## src/rtl/reg_file_mem_if.sv

```systemverilog
`default_nettype none
// ============================================================================
//  Module      : reg_file_mem_if
//  Description : Bus bundle for reg_file_mem. Carries the write port, the two
//                read ports and the clear/status handshake.
//                master : drives write/read addresses, write data and clear;
//                         observes read data, busy, wr_ack and wr_err.
//                slave  : the storage array itself.
//  Revision    : 1.0  initial release
// ============================================================================
interface reg_file_mem_if #(
    parameter int WIDTH = 8,
    parameter int DEPTH = 8
);
    localparam int AW = (DEPTH > 1) ? $clog2(DEPTH) : 1;

    logic              wr_en;
    logic [AW-1:0]     wr_addr;
    logic [WIDTH-1:0]  wr_data;
    logic [AW-1:0]     rd_addr_a;
    logic [AW-1:0]     rd_addr_b;
    logic [WIDTH-1:0]  rd_data_a;
    logic [WIDTH-1:0]  rd_data_b;
    logic              clear;
    logic              busy;
    logic              wr_ack;
    logic              wr_err;

    modport master (
        output wr_en, wr_addr, wr_data, rd_addr_a, rd_addr_b, clear,
        input  rd_data_a, rd_data_b, busy, wr_ack, wr_err
    );

    modport slave (
        input  wr_en, wr_addr, wr_data, rd_addr_a, rd_addr_b, clear,
        output rd_data_a, rd_data_b, busy, wr_ack, wr_err
    );
endinterface
`default_nettype wire

```

## src/rtl/reg_file_mem.sv

```systemverilog
`default_nettype none
// ============================================================================
//  Module      : reg_file_mem
//  Description : DEPTH x WIDTH register-file storage with one synchronous
//                write port and two registered (latency 1) read ports.
//                A write landing on the same edge as a read of that address
//                is forwarded to the read (write-first). A clear sweep
//                rewrites the array with RESET_VALUE one word per cycle.
//  Ports       : clk  - rising-edge clock
//                rst  - asynchronous active-high reset
//                bus  - reg_file_mem_if.slave:
//                       wr_en/wr_addr/wr_data  write request
//                       rd_addr_a/rd_addr_b    read addresses
//                       rd_data_a/rd_data_b    registered read data
//                       clear                  start a clear sweep
//                       busy                   sweep in progress
//                       wr_ack / wr_err        1-cycle write result pulses
//  Revision    : 1.0  initial release
// ============================================================================
module reg_file_mem #(
    parameter int               WIDTH       = 8,
    parameter int               DEPTH       = 8,
    parameter logic [WIDTH-1:0] RESET_VALUE = '0
) (
    input  wire logic         clk,
    input  wire logic         rst,
    reg_file_mem_if.slave     bus
);

    localparam int              AW       = (DEPTH > 1) ? $clog2(DEPTH) : 1;
    // Depth held one bit wider than an address so that the range compare
    // also works when DEPTH is an exact power of two.
    localparam logic [AW:0]     DEPTH_X  = (AW + 1)'(DEPTH);
    localparam logic [AW-1:0]   LAST_PTR = AW'(DEPTH - 1);

    typedef enum logic [0:0] {
        S_IDLE  = 1'b0,
        S_CLEAR = 1'b1
    } state_t;

    state_t            state_q;
    logic [AW-1:0]     ptr_q;
    logic              busy_q;
    logic              wr_ack_q;
    logic              wr_err_q;
    logic [WIDTH-1:0]  rd_data_a_q;
    logic [WIDTH-1:0]  rd_data_b_q;
    logic [WIDTH-1:0]  mem_q [DEPTH];

    logic              w_wr_in_range;
    logic              w_port_wr;
    logic              w_we;
    logic [AW-1:0]     w_waddr;
    logic [WIDTH-1:0]  w_wdata;
    logic [WIDTH-1:0]  rd_data_a_d;
    logic [WIDTH-1:0]  rd_data_b_d;

    assign w_wr_in_range = ({1'b0, bus.wr_addr} < DEPTH_X);
    assign w_port_wr     = bus.wr_en && (state_q == S_IDLE) && w_wr_in_range;

    // The sweep and the port never write on the same edge: port writes are
    // only taken in IDLE and the sweep only runs in CLEAR.
    always_comb begin
        w_we    = 1'b0;
        w_waddr = bus.wr_addr;
        w_wdata = bus.wr_data;
        if (state_q == S_CLEAR) begin
            w_we    = 1'b1;
            w_waddr = ptr_q;
            w_wdata = RESET_VALUE;
        end else if (w_port_wr) begin
            w_we    = 1'b1;
        end
    end

    // Next read data with write-first forwarding; out-of-range reads give 0.
    always_comb begin
        rd_data_a_d = '0;
        rd_data_b_d = '0;
        if ({1'b0, bus.rd_addr_a} < DEPTH_X) begin
            if (w_we && (w_waddr == bus.rd_addr_a)) rd_data_a_d = w_wdata;
            else                                    rd_data_a_d = mem_q[bus.rd_addr_a];
        end
        if ({1'b0, bus.rd_addr_b} < DEPTH_X) begin
            if (w_we && (w_waddr == bus.rd_addr_b)) rd_data_b_d = w_wdata;
            else                                    rd_data_b_d = mem_q[bus.rd_addr_b];
        end
    end

    // Storage array. w_waddr is always in range whenever w_we is set.
    always_ff @(posedge clk or posedge rst) begin
        if (rst) begin
            for (int i = 0; i < DEPTH; i++) begin
                mem_q[i] <= RESET_VALUE;
            end
        end else if (w_we) begin
            mem_q[w_waddr] <= w_wdata;
        end
    end

    // Read data registers. Reset loads RESET_VALUE, matching the array.
    always_ff @(posedge clk or posedge rst) begin
        if (rst) begin
            rd_data_a_q <= RESET_VALUE;
            rd_data_b_q <= RESET_VALUE;
        end else begin
            rd_data_a_q <= rd_data_a_d;
            rd_data_b_q <= rd_data_b_d;
        end
    end

    // Control FSM with registered status outputs.
    always_ff @(posedge clk or posedge rst) begin
        if (rst) begin
            state_q  <= S_IDLE;
            ptr_q    <= '0;
            busy_q   <= 1'b0;
            wr_ack_q <= 1'b0;
            wr_err_q <= 1'b0;
        end else begin
            wr_ack_q <= 1'b0;
            wr_err_q <= 1'b0;
            case (state_q)
                S_IDLE: begin
                    if (bus.wr_en) begin
                        wr_ack_q <= w_wr_in_range;
                        wr_err_q <= !w_wr_in_range;
                    end
                    // A write taken on this edge lands first; the sweep
                    // then wipes it along with everything else.
                    if (bus.clear) begin
                        state_q <= S_CLEAR;
                        ptr_q   <= '0;
                        busy_q  <= 1'b1;
                    end
                end
                S_CLEAR: begin
                    // Writes and further clear requests are dropped here.
                    if (ptr_q == LAST_PTR) begin
                        state_q <= S_IDLE;
                        ptr_q   <= '0;
                        busy_q  <= 1'b0;
                    end else begin
                        ptr_q   <= ptr_q + 1'b1;
                    end
                end
                default: begin
                    state_q <= S_IDLE;
                    busy_q  <= 1'b0;
                end
            endcase
        end
    end

    assign bus.rd_data_a = rd_data_a_q;
    assign bus.rd_data_b = rd_data_b_q;
    assign bus.busy      = busy_q;
    assign bus.wr_ack    = wr_ack_q;
    assign bus.wr_err    = wr_err_q;

endmodule
`default_nettype wire
```

## src/flat_wrapper.sv

```systemverilog
// flat-port wrapper written by rule: the top's interface ports become plain ports
module reg_file_mem_flat 
#(
    parameter int               WIDTH       = 8,
    parameter int               DEPTH       = 8,
    parameter logic [WIDTH-1:0] RESET_VALUE = '0
)
  (clk, rst, bus_wr_en, bus_wr_addr, bus_wr_data, bus_rd_addr_a, bus_rd_addr_b, bus_clear, bus_rd_data_a, bus_rd_data_b, bus_busy, bus_wr_ack, bus_wr_err);
  reg_file_mem_if #(.WIDTH(WIDTH), .DEPTH(DEPTH)) bus_i ();
  input  wire logic clk;
  input  wire logic rst;
  input wire logic [$bits(bus_i.wr_en)-1:0] bus_wr_en;
  input wire logic [$bits(bus_i.wr_addr)-1:0] bus_wr_addr;
  input wire logic [$bits(bus_i.wr_data)-1:0] bus_wr_data;
  input wire logic [$bits(bus_i.rd_addr_a)-1:0] bus_rd_addr_a;
  input wire logic [$bits(bus_i.rd_addr_b)-1:0] bus_rd_addr_b;
  input wire logic [$bits(bus_i.clear)-1:0] bus_clear;
  output wire logic [$bits(bus_i.rd_data_a)-1:0] bus_rd_data_a;
  output wire logic [$bits(bus_i.rd_data_b)-1:0] bus_rd_data_b;
  output wire logic [$bits(bus_i.busy)-1:0] bus_busy;
  output wire logic [$bits(bus_i.wr_ack)-1:0] bus_wr_ack;
  output wire logic [$bits(bus_i.wr_err)-1:0] bus_wr_err;
  assign bus_i.wr_en = bus_wr_en;
  assign bus_i.wr_addr = bus_wr_addr;
  assign bus_i.wr_data = bus_wr_data;
  assign bus_i.rd_addr_a = bus_rd_addr_a;
  assign bus_i.rd_addr_b = bus_rd_addr_b;
  assign bus_i.clear = bus_clear;
  assign bus_rd_data_a = bus_i.rd_data_a;
  assign bus_rd_data_b = bus_i.rd_data_b;
  assign bus_busy = bus_i.busy;
  assign bus_wr_ack = bus_i.wr_ack;
  assign bus_wr_err = bus_i.wr_err;
  reg_file_mem #(.WIDTH(WIDTH), .DEPTH(DEPTH), .RESET_VALUE(RESET_VALUE)) u_core (.clk(clk), .rst(rst), .bus(bus_i));
endmodule
```

## config.mk

```make
export PLATFORM = asap7
export DESIGN_NAME = reg_file_mem_flat
export DESIGN_NICKNAME = d
export VERILOG_FILES = /design/src/rtl/reg_file_mem_if.sv /design/src/rtl/reg_file_mem.sv /design/src/flat_wrapper.sv
export SDC_FILE = /design/constraint.sdc
export NUM_CORES = 1
export LEC_CHECK = 0
export CAP_MARGIN = 10
export CORE_MARGIN = 1.2
export CORE_UTILIZATION = 55
export CORNER = WC
export DETAILED_ROUTE_END_ITERATION = 7
export DONT_BUFFER_PORTS = 1
export PLACE_DENSITY_LB_ADDON = 0.05
export SYNTH_ARGS = -nofsm -noshare
export SYNTH_HDL_FRONTEND = slang
export SYNTH_SLANG_ARGS = --single-unit
```

## constraint.sdc

```tcl
# times in ps, capacitances in fF
create_clock -name clk -period 516 [get_ports clk]
set_clock_uncertainty 15 [all_clocks]
set_input_delay 77.4 -clock clk [delete_from_list [all_inputs] [get_ports clk]]
set_output_delay 77.4 -clock clk [all_outputs]
set_load 2 [all_outputs]
```

==> flow_metrics.py, run 1 <==
metrics = {
    "sta": {
        "fmax_ghz": 2.054,
        "slew_headroom": 0.2977,
        "setup_tns_ps": 0,
        "grt_setup_unrepaired": "no",
        "setup_viol": 0,
        "fin_crit_ps": 487.0,
        "setup_ws_ps": 29.04,
        "min_period_over_period": 0.9437,
        "drv_slew": 0,
        "hold_viol_final": 0,
        "tightest_slew_ps": 224.7,
    },
    "grt": {
        "grt_overflow_total": 0,
        "grt.total_usage": 0.09850,
        "grt_start_max_net_pins": 67,
        "grt_pass1_wl_um": 2462,
        "grt_pass1_vias": 4676,
    },
    "routing": {
        "drt_first_pass_iters": 6,
        "viasPerCell": 7.237,
        "wl_um": 1581,
        "drt_iter0_drc": 99,
        "antenna_left": 0,
        "vias": 5254,
        "drcViolationCount": 0,
        "wire_per_inst_um": 2.178,
    },
    "clocking": {
        "clock_path_buffers": 2,
        "cts_tree": "done",
        "path_clk_slew_ps": 41,
        "post-cts-setup-buffers": 0,
        "root_buffer": "BUFx4",
        "htreeDepth": 3,
        "cts.sinks": 86,
        "insertion_delay_ps": 95,
        "numCtsBuffers": 9,
        "post_cts_resized": 0,
    },
    "placed_design": {
        "portBuffers": 0,
        "place_congestion": 0.5841,
        "hpwl_um": 1134,
        "pre_cts_ws_ps": 42.52,
        "placed_area_um2": 78.72,
    },
    "floorplan": {
        "die_w_um": 14.21,
        "core_area_um2": 136.0,
        "ioPinCount": 40,
        "dieHeight_um": 14.21,
        "num_rows": 43,
        "dieArea_um2": 202.0,
        "start_util": 0.5641,
    },
    "layout": {
        "final_cell_area_um2": 80.88,
        "diodes": 0,
        "area_delta_synth_final_pct": 5.376,
        "drive_gt1_frac": 0.2156,
        "num-nets-final": 656,
        "layout_common_cells": "DFFASRHQNx1 (86), TIEHIx1 (86), AO21x1 (81)",
    },
    "setup_path": {
        "r2r_cells": 6,
        "r2r_start": "u_core.state_q$_DFF_PP0_",
        "cp.required_ps": 567,
        "cp_max_fo": 9,
        "critPathKind": "reg2reg",
        "rrSetupSlack_ps": 29,
        "cp_data_arrival_time_ps": 538,
        "cp-end-kind": "flop",
        "reg2reg_to": "u_core.bus.rd_data_b[4]$_DFF_PP0_",
        "startpoint_type": "flop",
    },
    "synthesis": {
        "synthCells": 560,
        "syn_avg_cell_area_um2": 0.1371,
        "yosysUniqueCellTypes": 29,
        "synth_warnings": 1,
        "seq_area_frac_synth": 0.4248,
        "synth-seq-cells": 86,
        "syn-cell-area_um2": 76.75,
    },
    "power": {
        "irDropWorstVdd_mv": 4.200,
        "p_per_area_mw_per_mm2": 8811,
        "p_leak_uw": 0.7957,
    },
    "run": {
        "cap_violations": 0,
    },
    "min_path": {
        "min_path_type": "in2async",
    },
    "run_status": {
        "status": "complete, no violations",
    },
}
[state kept, by name (all words and copies together) (netlist names)]
name                  flops
u_core.mem_q             64
u_core.bus.rd_data_a      8
u_core.bus.rd_data_b      8
u_core.ptr_q              3
u_core.bus.busy           1
u_core.bus.wr_ack         1
u_core.state_q            1
[layer usage]
| layer | vias to the layer above | GRT usage | wire [um] |
|---|---|---|---|
| M7 | - | 0 | 0 |
| M6 | 0 | 0 | 0 |
| M5 | 0 | 0.02861 | 41 |
| M4 | 33 | 0.02915 | 202 |
| M3 | 357 | 0.1852 | 736 |
| M2 | 2923 | 0.2416 | 600 |
| M1 | 1941 | - | - |
[layout make-up]
type                       instances  area, um^2
timing repair buffer              17       1.400
clock inverter                     4      0.3499
clock buffer                      12       1.443
tap                               86       2.508
fill                             760       55.17
inverter                          59       2.654
sequential                        86       32.60
multi-input combinational        375       36.11
tie                               87       3.805
[per-stage QoR]
stage,hold slack (ps),power (uW),utilization,instances
6_report,2.075,712.6,0.5945,726
5_1_grt,2.996,740.6,0.5945,726
4_1_cts,8.351,712.8,0.5945,726
3_5_place_dp,72.08,616.5,0.5786,705
3_3_place_gp,71.38,611.8,0.5786,705
2_1_floorplan,70.62,634.7,-,645
[cell usage after synthesis]
| master | n | area (um^2) |
|---|---|---|
| AND2x2 | 14 | 1.225 |
| AND2x4 | 3 | 0.4374 |
| AND3x1 | 25 | 2.187 |
| AND4x1 | 2 | 0.2041 |
| AO21x1 | 81 | 7.086 |
| AO21x2 | 6 | 0.6124 |
| AO22x1 | 2 | 0.2624 |
| AO22x2 | 2 | 0.2916 |
| BUFx12f | 9 | 2.362 |
| BUFx2 | 10 | 0.7290 |
| BUFx3 | 9 | 0.7873 |
| BUFx6f | 10 | 1.458 |
| DFFASRHQNx1 | 86 | 32.60 |
| INVx1 | 58 | 2.537 |
| INVx3 | 1 | 0.07290 |
| NAND2x1 | 66 | 5.774 |
| NAND2x2 | 4 | 0.5832 |
| NOR2x1 | 72 | 6.299 |
| OA211x2 | 64 | 7.465 |
| OA21x2 | 2 | 0.2041 |
| OAI21x1 | 2 | 0.2333 |
| OR2x2 | 2 | 0.1750 |
| OR2x4 | 1 | 0.1166 |
| OR3x1 | 6 | 0.5249 |
| OR4x1 | 16 | 1.633 |
| TIEHIx1 | 1 | 0.04374 |
| TIELOx1 | 1 | 0.04374 |
| XNOR2x2 | 3 | 0.4811 |
| XOR2x2 | 2 | 0.3208 |
[power breakdown]
group          switching (uW)  total (uW)  internal (uW)
clock network            53.6        96.6           43.0
logic                     187         337            150
registers                56.3         279            222
total                     297         713            415
[critical path, cell delays in order (launching register included)]
cell         delay (ps)
DFFASRHQNx1         123
BUFx2                66
NAND2x2              36
AO21x1               34
AND4x1               96
AND3x1               57
AO21x1               25
[worst max-delay path by stage]
stage	start	cells after the start	slack [ps]	end
detailed placement	u_core.state_q$_DFF_PP0_	6	43	u_core.bus.rd_data_b[4]$_DFF_PP0_
CTS	u_core.state_q$_DFF_PP0_	6	35	u_core.bus.rd_data_b[4]$_DFF_PP0_
global placement	u_core.state_q$_DFF_PP0_	6	51	u_core.bus.rd_data_b[3]$_DFF_PP0_
finish	u_core.state_q$_DFF_PP0_	6	29	u_core.bus.rd_data_b[4]$_DFF_PP0_
global route	u_core.state_q$_DFF_PP0_	6	21	u_core.bus.rd_data_b[4]$_DFF_PP0_
floorplan	rst	1	24	u_core.bus.busy$_DFFE_PP0P_
[what timing repair did]
| item | in CTS | in global routing |
|---|---|---|
| setup endpoints to repair | 0 | 0 |
| hold buffers | 5 | 0 |
| hold endpoints to repair | 62 | 0 |
[cell families after synthesis]
| logic type | after synthesis | synth area share |
|---|---|---|
| DFF | 86 | 0.4248 |
| xor gates and xnor gates | 5 | 0.01045 |
| other | 2 | 0.001140 |
| AOI/OAI and AO/OA | 159 | 0.2105 |
| and+or+nand+nor | 211 | 0.2496 |
| buffers and inverters | 97 | 0.1035 |
No activity file was read; power rests on OpenSTA's default activity.
==> run 2, diff against run 1 <==
HOLD_SLACK_MARGIN = 15.0   (was unset)
==> flow_metrics.py, run 2 (synthesis results as in run 1) <==
metrics = {
    "placed_design": {
        "portBuffers": 0,
        "place_congestion": 0.5841,
        "place_inst": 705,
        "hpwl_um": 1134,
    },
    "layout": {
        "layout_common_cells": "DFFASRHQNx1 (86), TIEHIx1 (86), AO21x1 (81)",
        "diodes": 0,
        "largest_reg_flops": 64,
        "drive_gt1_frac": 0.2241,
        "max_flop_register": "u_core.mem_q",
        "fin_cells": 733,
        "area_delta_synth_final_pct": 6.041,
        "num-nets-final": 663,
        "final_util": 0.5982,
    },
    "grt": {
        "grt_pass1_vias": 4685,
        "grt.total_usage": 0.09889,
        "grt_overflow_total": 0,
        "grt_pass1_wl_um": 2471,
        "grt_start_max_net_pins": 67,
    },
    "setup_path": {
        "startpoint_type": "flop",
        "crit_buf_inv": 1,
        "cp_max_fo": 9,
        "path_depth": 6,
        "crit_chain": "BUFx2 -> NAND2x2 -> AO21x1 -> AND4x1 -> AND3x1 -> AO21x1",
        "cp.required_ps": 568,
        "crit_family": "simple AND/OR/NAND/NOR gates",
        "cp-end-kind": "flop",
        "max_stage_delay_ps": 123,
        "worst_path_most_repeated_cell": "AO21x1",
        "r2r_cells": 6,
        "cp_slowest_cell": "DFFASRHQNx1",
        "cp_data_arrival_time_ps": 538,
        "critPathKind": "reg2reg",
    },
    "sta": {
        "tightest_slew_ps": 186.6,
        "fmax_ghz": 2.055,
        "timing.hold.ws_ps": 21.25,
        "fin_crit_ps": 486.5,
        "setup_viol": 0,
        "setup_tns_ps": 0,
        "hold_viol_final": 0,
        "grt_setup_unrepaired": "no",
        "slew_headroom": 0.4168,
        "drv_slew": 0,
        "min_period_over_period": 0.9429,
    },
    "routing": {
        "wl_um": 1571,
        "viasPerCell": 7.181,
        "wire_per_inst_um": 2.143,
        "vias": 5264,
        "drt_iter0_drc": 118,
        "drt_first_pass_iters": 4,
        "drcViolationCount": 0,
        "antenna_left": 0,
    },
    "min_path": {
        "min_path_type": "in2reg",
        "whs_path_depth": 2,
    },
    "floorplan": {
        "die_w_um": 14.21,
        "dieHeight_um": 14.21,
        "num_rows": 43,
        "core_area_um2": 136.0,
        "ioPinCount": 40,
        "start_util": 0.5641,
        "dieArea_um2": 202.0,
    },
    "clocking": {
        "post-cts-setup-buffers": 0,
        "root_buffer": "BUFx4",
        "insertion_delay_ps": 95,
        "path_clk_slew_ps": 40,
        "cts.sinks": 86,
        "post_cts_resized": 0,
        "postCtsHoldBufs": 9,
        "clock_path_buffers": 2,
        "numCtsBuffers": 9,
        "cts_tree": "done",
        "htreeDepth": 3,
    },
    "run": {
        "cap_violations": 0,
    },
    "power": {
        "p_per_area_mw_per_mm2": 8785,
        "p_leak_uw": 0.8024,
        "irDropWorstVdd_mv": 4.188,
    },
    "run_status": {
        "status": "complete, no violations",
    },
}
run 2: changes by cell type in the layout (fill, tap and decap cells not counted):
| cell | before | now |
|---|---|---|
| BUFx2 | 14 | 21 |
run 2: metal layers:
layer	vias up	wire, um	global-route usage
M1	1955	-	-
M2	2927	593	0.2418
M3	353	739	0.1870
M4	29	198	0.02915
M5	0	40	0.02819
M6	0	0	0
M7	-	0	0
run 2: worst register-to-register path, stage by stage (launching register included):
cell	delay, ps
DFFASRHQNx1	123
BUFx2	66
NAND2x2	37
AO21x1	34
AND4x1	97
AND3x1	61
AO21x1	25
run 2: cell type report:
| type | instances | area [um^2] |
|---|---|---|
| tie cells | 87 | 3.805 |
| well taps | 86 | 2.508 |
| inverters | 59 | 2.654 |
| flip-flops and latches | 86 | 32.60 |
| repair buffers | 24 | 1.910 |
| multi-input cells | 375 | 36.11 |
| clock buffers | 12 | 1.443 |
| fillers | 761 | 54.66 |
| clock inverters | 4 | 0.3499 |
run 2: worst paths after layout:
path | startpoint | end | slack, ps
max | u_core.state_q$_DFF_PP0_ | u_core.bus.rd_data_b[4]$_DFF_PP0_ | 29
max in group asynchronous | rst | u_core.mem_q[41]$_DFFE_PP0P_ | 314
max reg2reg | u_core.state_q$_DFF_PP0_ | u_core.bus.rd_data_b[4]$_DFF_PP0_ | 29
min | bus_wr_data[6] | u_core.mem_q[62]$_DFFE_PP0P_ | 21
min reg2reg | u_core.mem_q[62]$_DFFE_PP0P_ | u_core.mem_q[62]$_DFFE_PP0P_ | 98
min in group asynchronous | rst | u_core.bus.rd_data_a[1]$_DFF_PP0_ | 30
run 2: power breakdown:
part | switching (uW) | internal, uW | total, uW | leakage (uW)
sequential | 56.1 | 222 | 278 | 0.170
combinational | 187 | 152 | 340 | 0.602
clock | 53.7 | 43.0 | 96.8 | 0.0304
run 2: metrics by stage:
stage / setup WS (ps) / area (um^2) / power (uW)
final: 29.49 / 81.39 / 714.9
after global routing: 21.47 / 81.39 / 743.7
after CTS: 34.57 / 81.17 / 715.3
after detailed placement: 42.52 / 78.72 / 616.5
after global placement: 50.87 / 78.72 / 611.8
after floorplan: 24.44 / 80.47 / 634.7
==> run 3, diff against run 2 <==
CORE_ASPECT_RATIO = 0.5   (was unset)
==> flow_metrics.py, run 3 (synthesis results as in run 1) <==
metrics = {
    "power": {
        "p_per_area_mw_per_mm2": 9017,
        "p_leak_uw": 0.8095,
        "irDropWorstVdd_mv": 3.622,
        "switching_share": 0.4183,
        "netSwitchingPower_uw": 304.9,
        "seqPwrFrac": 0.385,
        "p_int_uw": 423.3,
        "pwr-share-comb": 0.474,
        "p_clk_frac": 0.142,
    },
    "sta": {
        "fin_crit_ps": 483.7,
        "setup_viol": 0,
        "min_period_over_period": 0.9373,
        "setup_tns_ps": 0,
        "tightest_slew_ps": 214.4,
        "grt_setup_unrepaired": "no",
        "hold_viol_final": 0,
        "fmax_ghz": 2.068,
        "slew_headroom": 0.3299,
        "drv_slew": 0,
    },
    "floorplan": {
        "core_area_um2": 134.7,
        "die_w_um": 19.11,
        "dieArea_um2": 205.4,
        "ioPinCount": 40,
        "start_util": 0.5697,
        "num_rows": 30,
        "dieHeight_um": 10.75,
    },
    "routing": {
        "viasPerCell": 7.670,
        "wl_um": 1692,
        "drt_iter0_drc": 210,
        "drt_first_pass_iters": 4,
        "antenna_left": 0,
        "vias": 5400,
        "drcViolationCount": 0,
        "wire_per_inst_um": 2.403,
    },
    "clocking": {
        "htreeDepth": 3,
        "path_clk_slew_ps": 45,
        "post_cts_resized": 0,
        "cts.sinks": 86,
        "numCtsBuffers": 9,
        "cts_tree": "done",
        "root_buffer": "BUFx4",
        "insertion_delay_ps": 97,
        "post-cts-setup-buffers": 0,
        "clock_path_buffers": 2,
        "postCtsHoldBufs": 8,
    },
    "placed_design": {
        "portBuffers": 0,
        "hpwl_um": 1207,
        "place_congestion": 0.6242,
        "place_inst": 679,
    },
    "setup_path": {
        "cp-end-kind": "flop",
        "cp_max_fo": 9,
        "startpoint_type": "flop",
        "reg2reg_to": "u_core.bus.rd_data_b[2]$_DFF_PP0_",
        "r2r_start": "u_core.state_q$_DFF_PP0_",
        "rrSetupSlack_ps": 32,
        "cp.required_ps": 569,
        "r2r_cells": 6,
        "cp_data_arrival_time_ps": 537,
        "critPathKind": "reg2reg",
    },
    "layout": {
        "num-nets-final": 660,
        "diodes": 0,
        "largest_reg_flops": 64,
        "multiInputGateArea_um2": 36.11,
        "drive_gt1_frac": 0.2205,
        "max_flop_register": "u_core.mem_q",
        "seq_area_um2": 32.60,
        "layout_common_cells": "DFFASRHQNx1 (86), TIEHIx1 (86), AO21x1 (81)",
        "fin_cells": 704,
        "num-fill-cells": 766,
        "area_delta_synth_final_pct": 5.338,
    },
    "min_path": {
        "min_path_type": "in2reg",
        "hold_start": "bus_wr_data[4]",
        "whs_path_depth": 2,
        "whs_endpoint": "u_core.mem_q[60]$_DFFE_PP0P_",
    },
    "grt": {
        "grt_start_max_net_pins": 67,
        "grt_overflow_total": 0,
        "grt_pass1_wl_um": 2566,
        "grt.total_usage": 0.1026,
        "grt_pass1_vias": 4578,
    },
    "run": {
        "cap_violations": 0,
    },
    "run_status": {
        "status": "complete, no violations",
    },
}
==> run 3: changes by cell type in the layout (fill, tap and decap cells not counted), sizes merged <==
cell	before	now
BUF	36	33
CKINVDC	0	1
INV	63	62
==> run 3: per-layer routing <==
metal	vias up	track usage	wire length, um
M5	0	0.01856	32
M4	27	0.04377	270
M3	406	0.1666	677
M6	0	0	0
M1	1949	-	-
M2	3018	0.2767	711
M7	-	0	0
==> run 3: worst max path at each step <==
stage | start | endpoint | slack (ps) | cells after the start
6_report | u_core.state_q$_DFF_PP0_ | u_core.bus.rd_data_b[2]$_DFF_PP0_ | 32 | 6
5_1_grt | u_core.state_q$_DFF_PP0_ | u_core.bus.rd_data_a[6]$_DFF_PP0_ | 24 | 6
4_1_cts | u_core.state_q$_DFF_PP0_ | u_core.bus.rd_data_b[6]$_DFF_PP0_ | 42 | 6
3_5_place_dp | u_core.state_q$_DFF_PP0_ | u_core.bus.rd_data_b[6]$_DFF_PP0_ | 48 | 6
3_3_place_gp | u_core.state_q$_DFF_PP0_ | u_core.bus.rd_data_b[3]$_DFF_PP0_ | 57 | 6
2_1_floorplan | rst | u_core.bus.busy$_DFFE_PP0P_ | 24 | 1
==> run 3: worst max-delay path, cell delays in order (launching register included) <==
cell and delay (ps):
DFFASRHQNx1 137, BUFx6f 53, NAND2x2 29, AO21x1 33, AND4x1 99, AND3x1 58, AO21x1 25
==> run 3: per-stage QoR <==
stage                     hold slack (ps)  total power, uW    util  setup slack (ps)  cell area, um^2
final                               18.60            729.0  0.6001             32.33            80.85
after global routing                15.52            758.8  0.6001             23.87            80.85
after CTS                           15.63            728.0  0.5996             41.78            80.77
after detailed placement            71.98            622.9  0.5793             48.43            78.05
after global placement              71.77            618.4  0.5793             57.47            78.05
after floorplan                     70.62            634.7       -             24.44            80.47
==> run 3: power groups by stage <==
stage,Sequential (uW),Combinational [uW],Clock [uW]
final,280,345,103
after floorplan,275,360,0
after global placement,284,334,0
after detailed placement,284,339,0
after CTS,280,343,104
after global routing,285,364,109
==> run 3: cell type report <==
| type | count | share of cell area |
|---|---|---|
| tie cells | 87 | 0.04707 |
| inverters | 59 | 0.03282 |
| flip-flops and latches | 86 | 0.4032 |
| clock inverters | 4 | 0.007574 |
| well taps | 60 | 0.02164 |
| repair buffers | 21 | 0.02200 |
| multi-input cells | 375 | 0.4467 |
| clock buffers | 12 | 0.01894 |
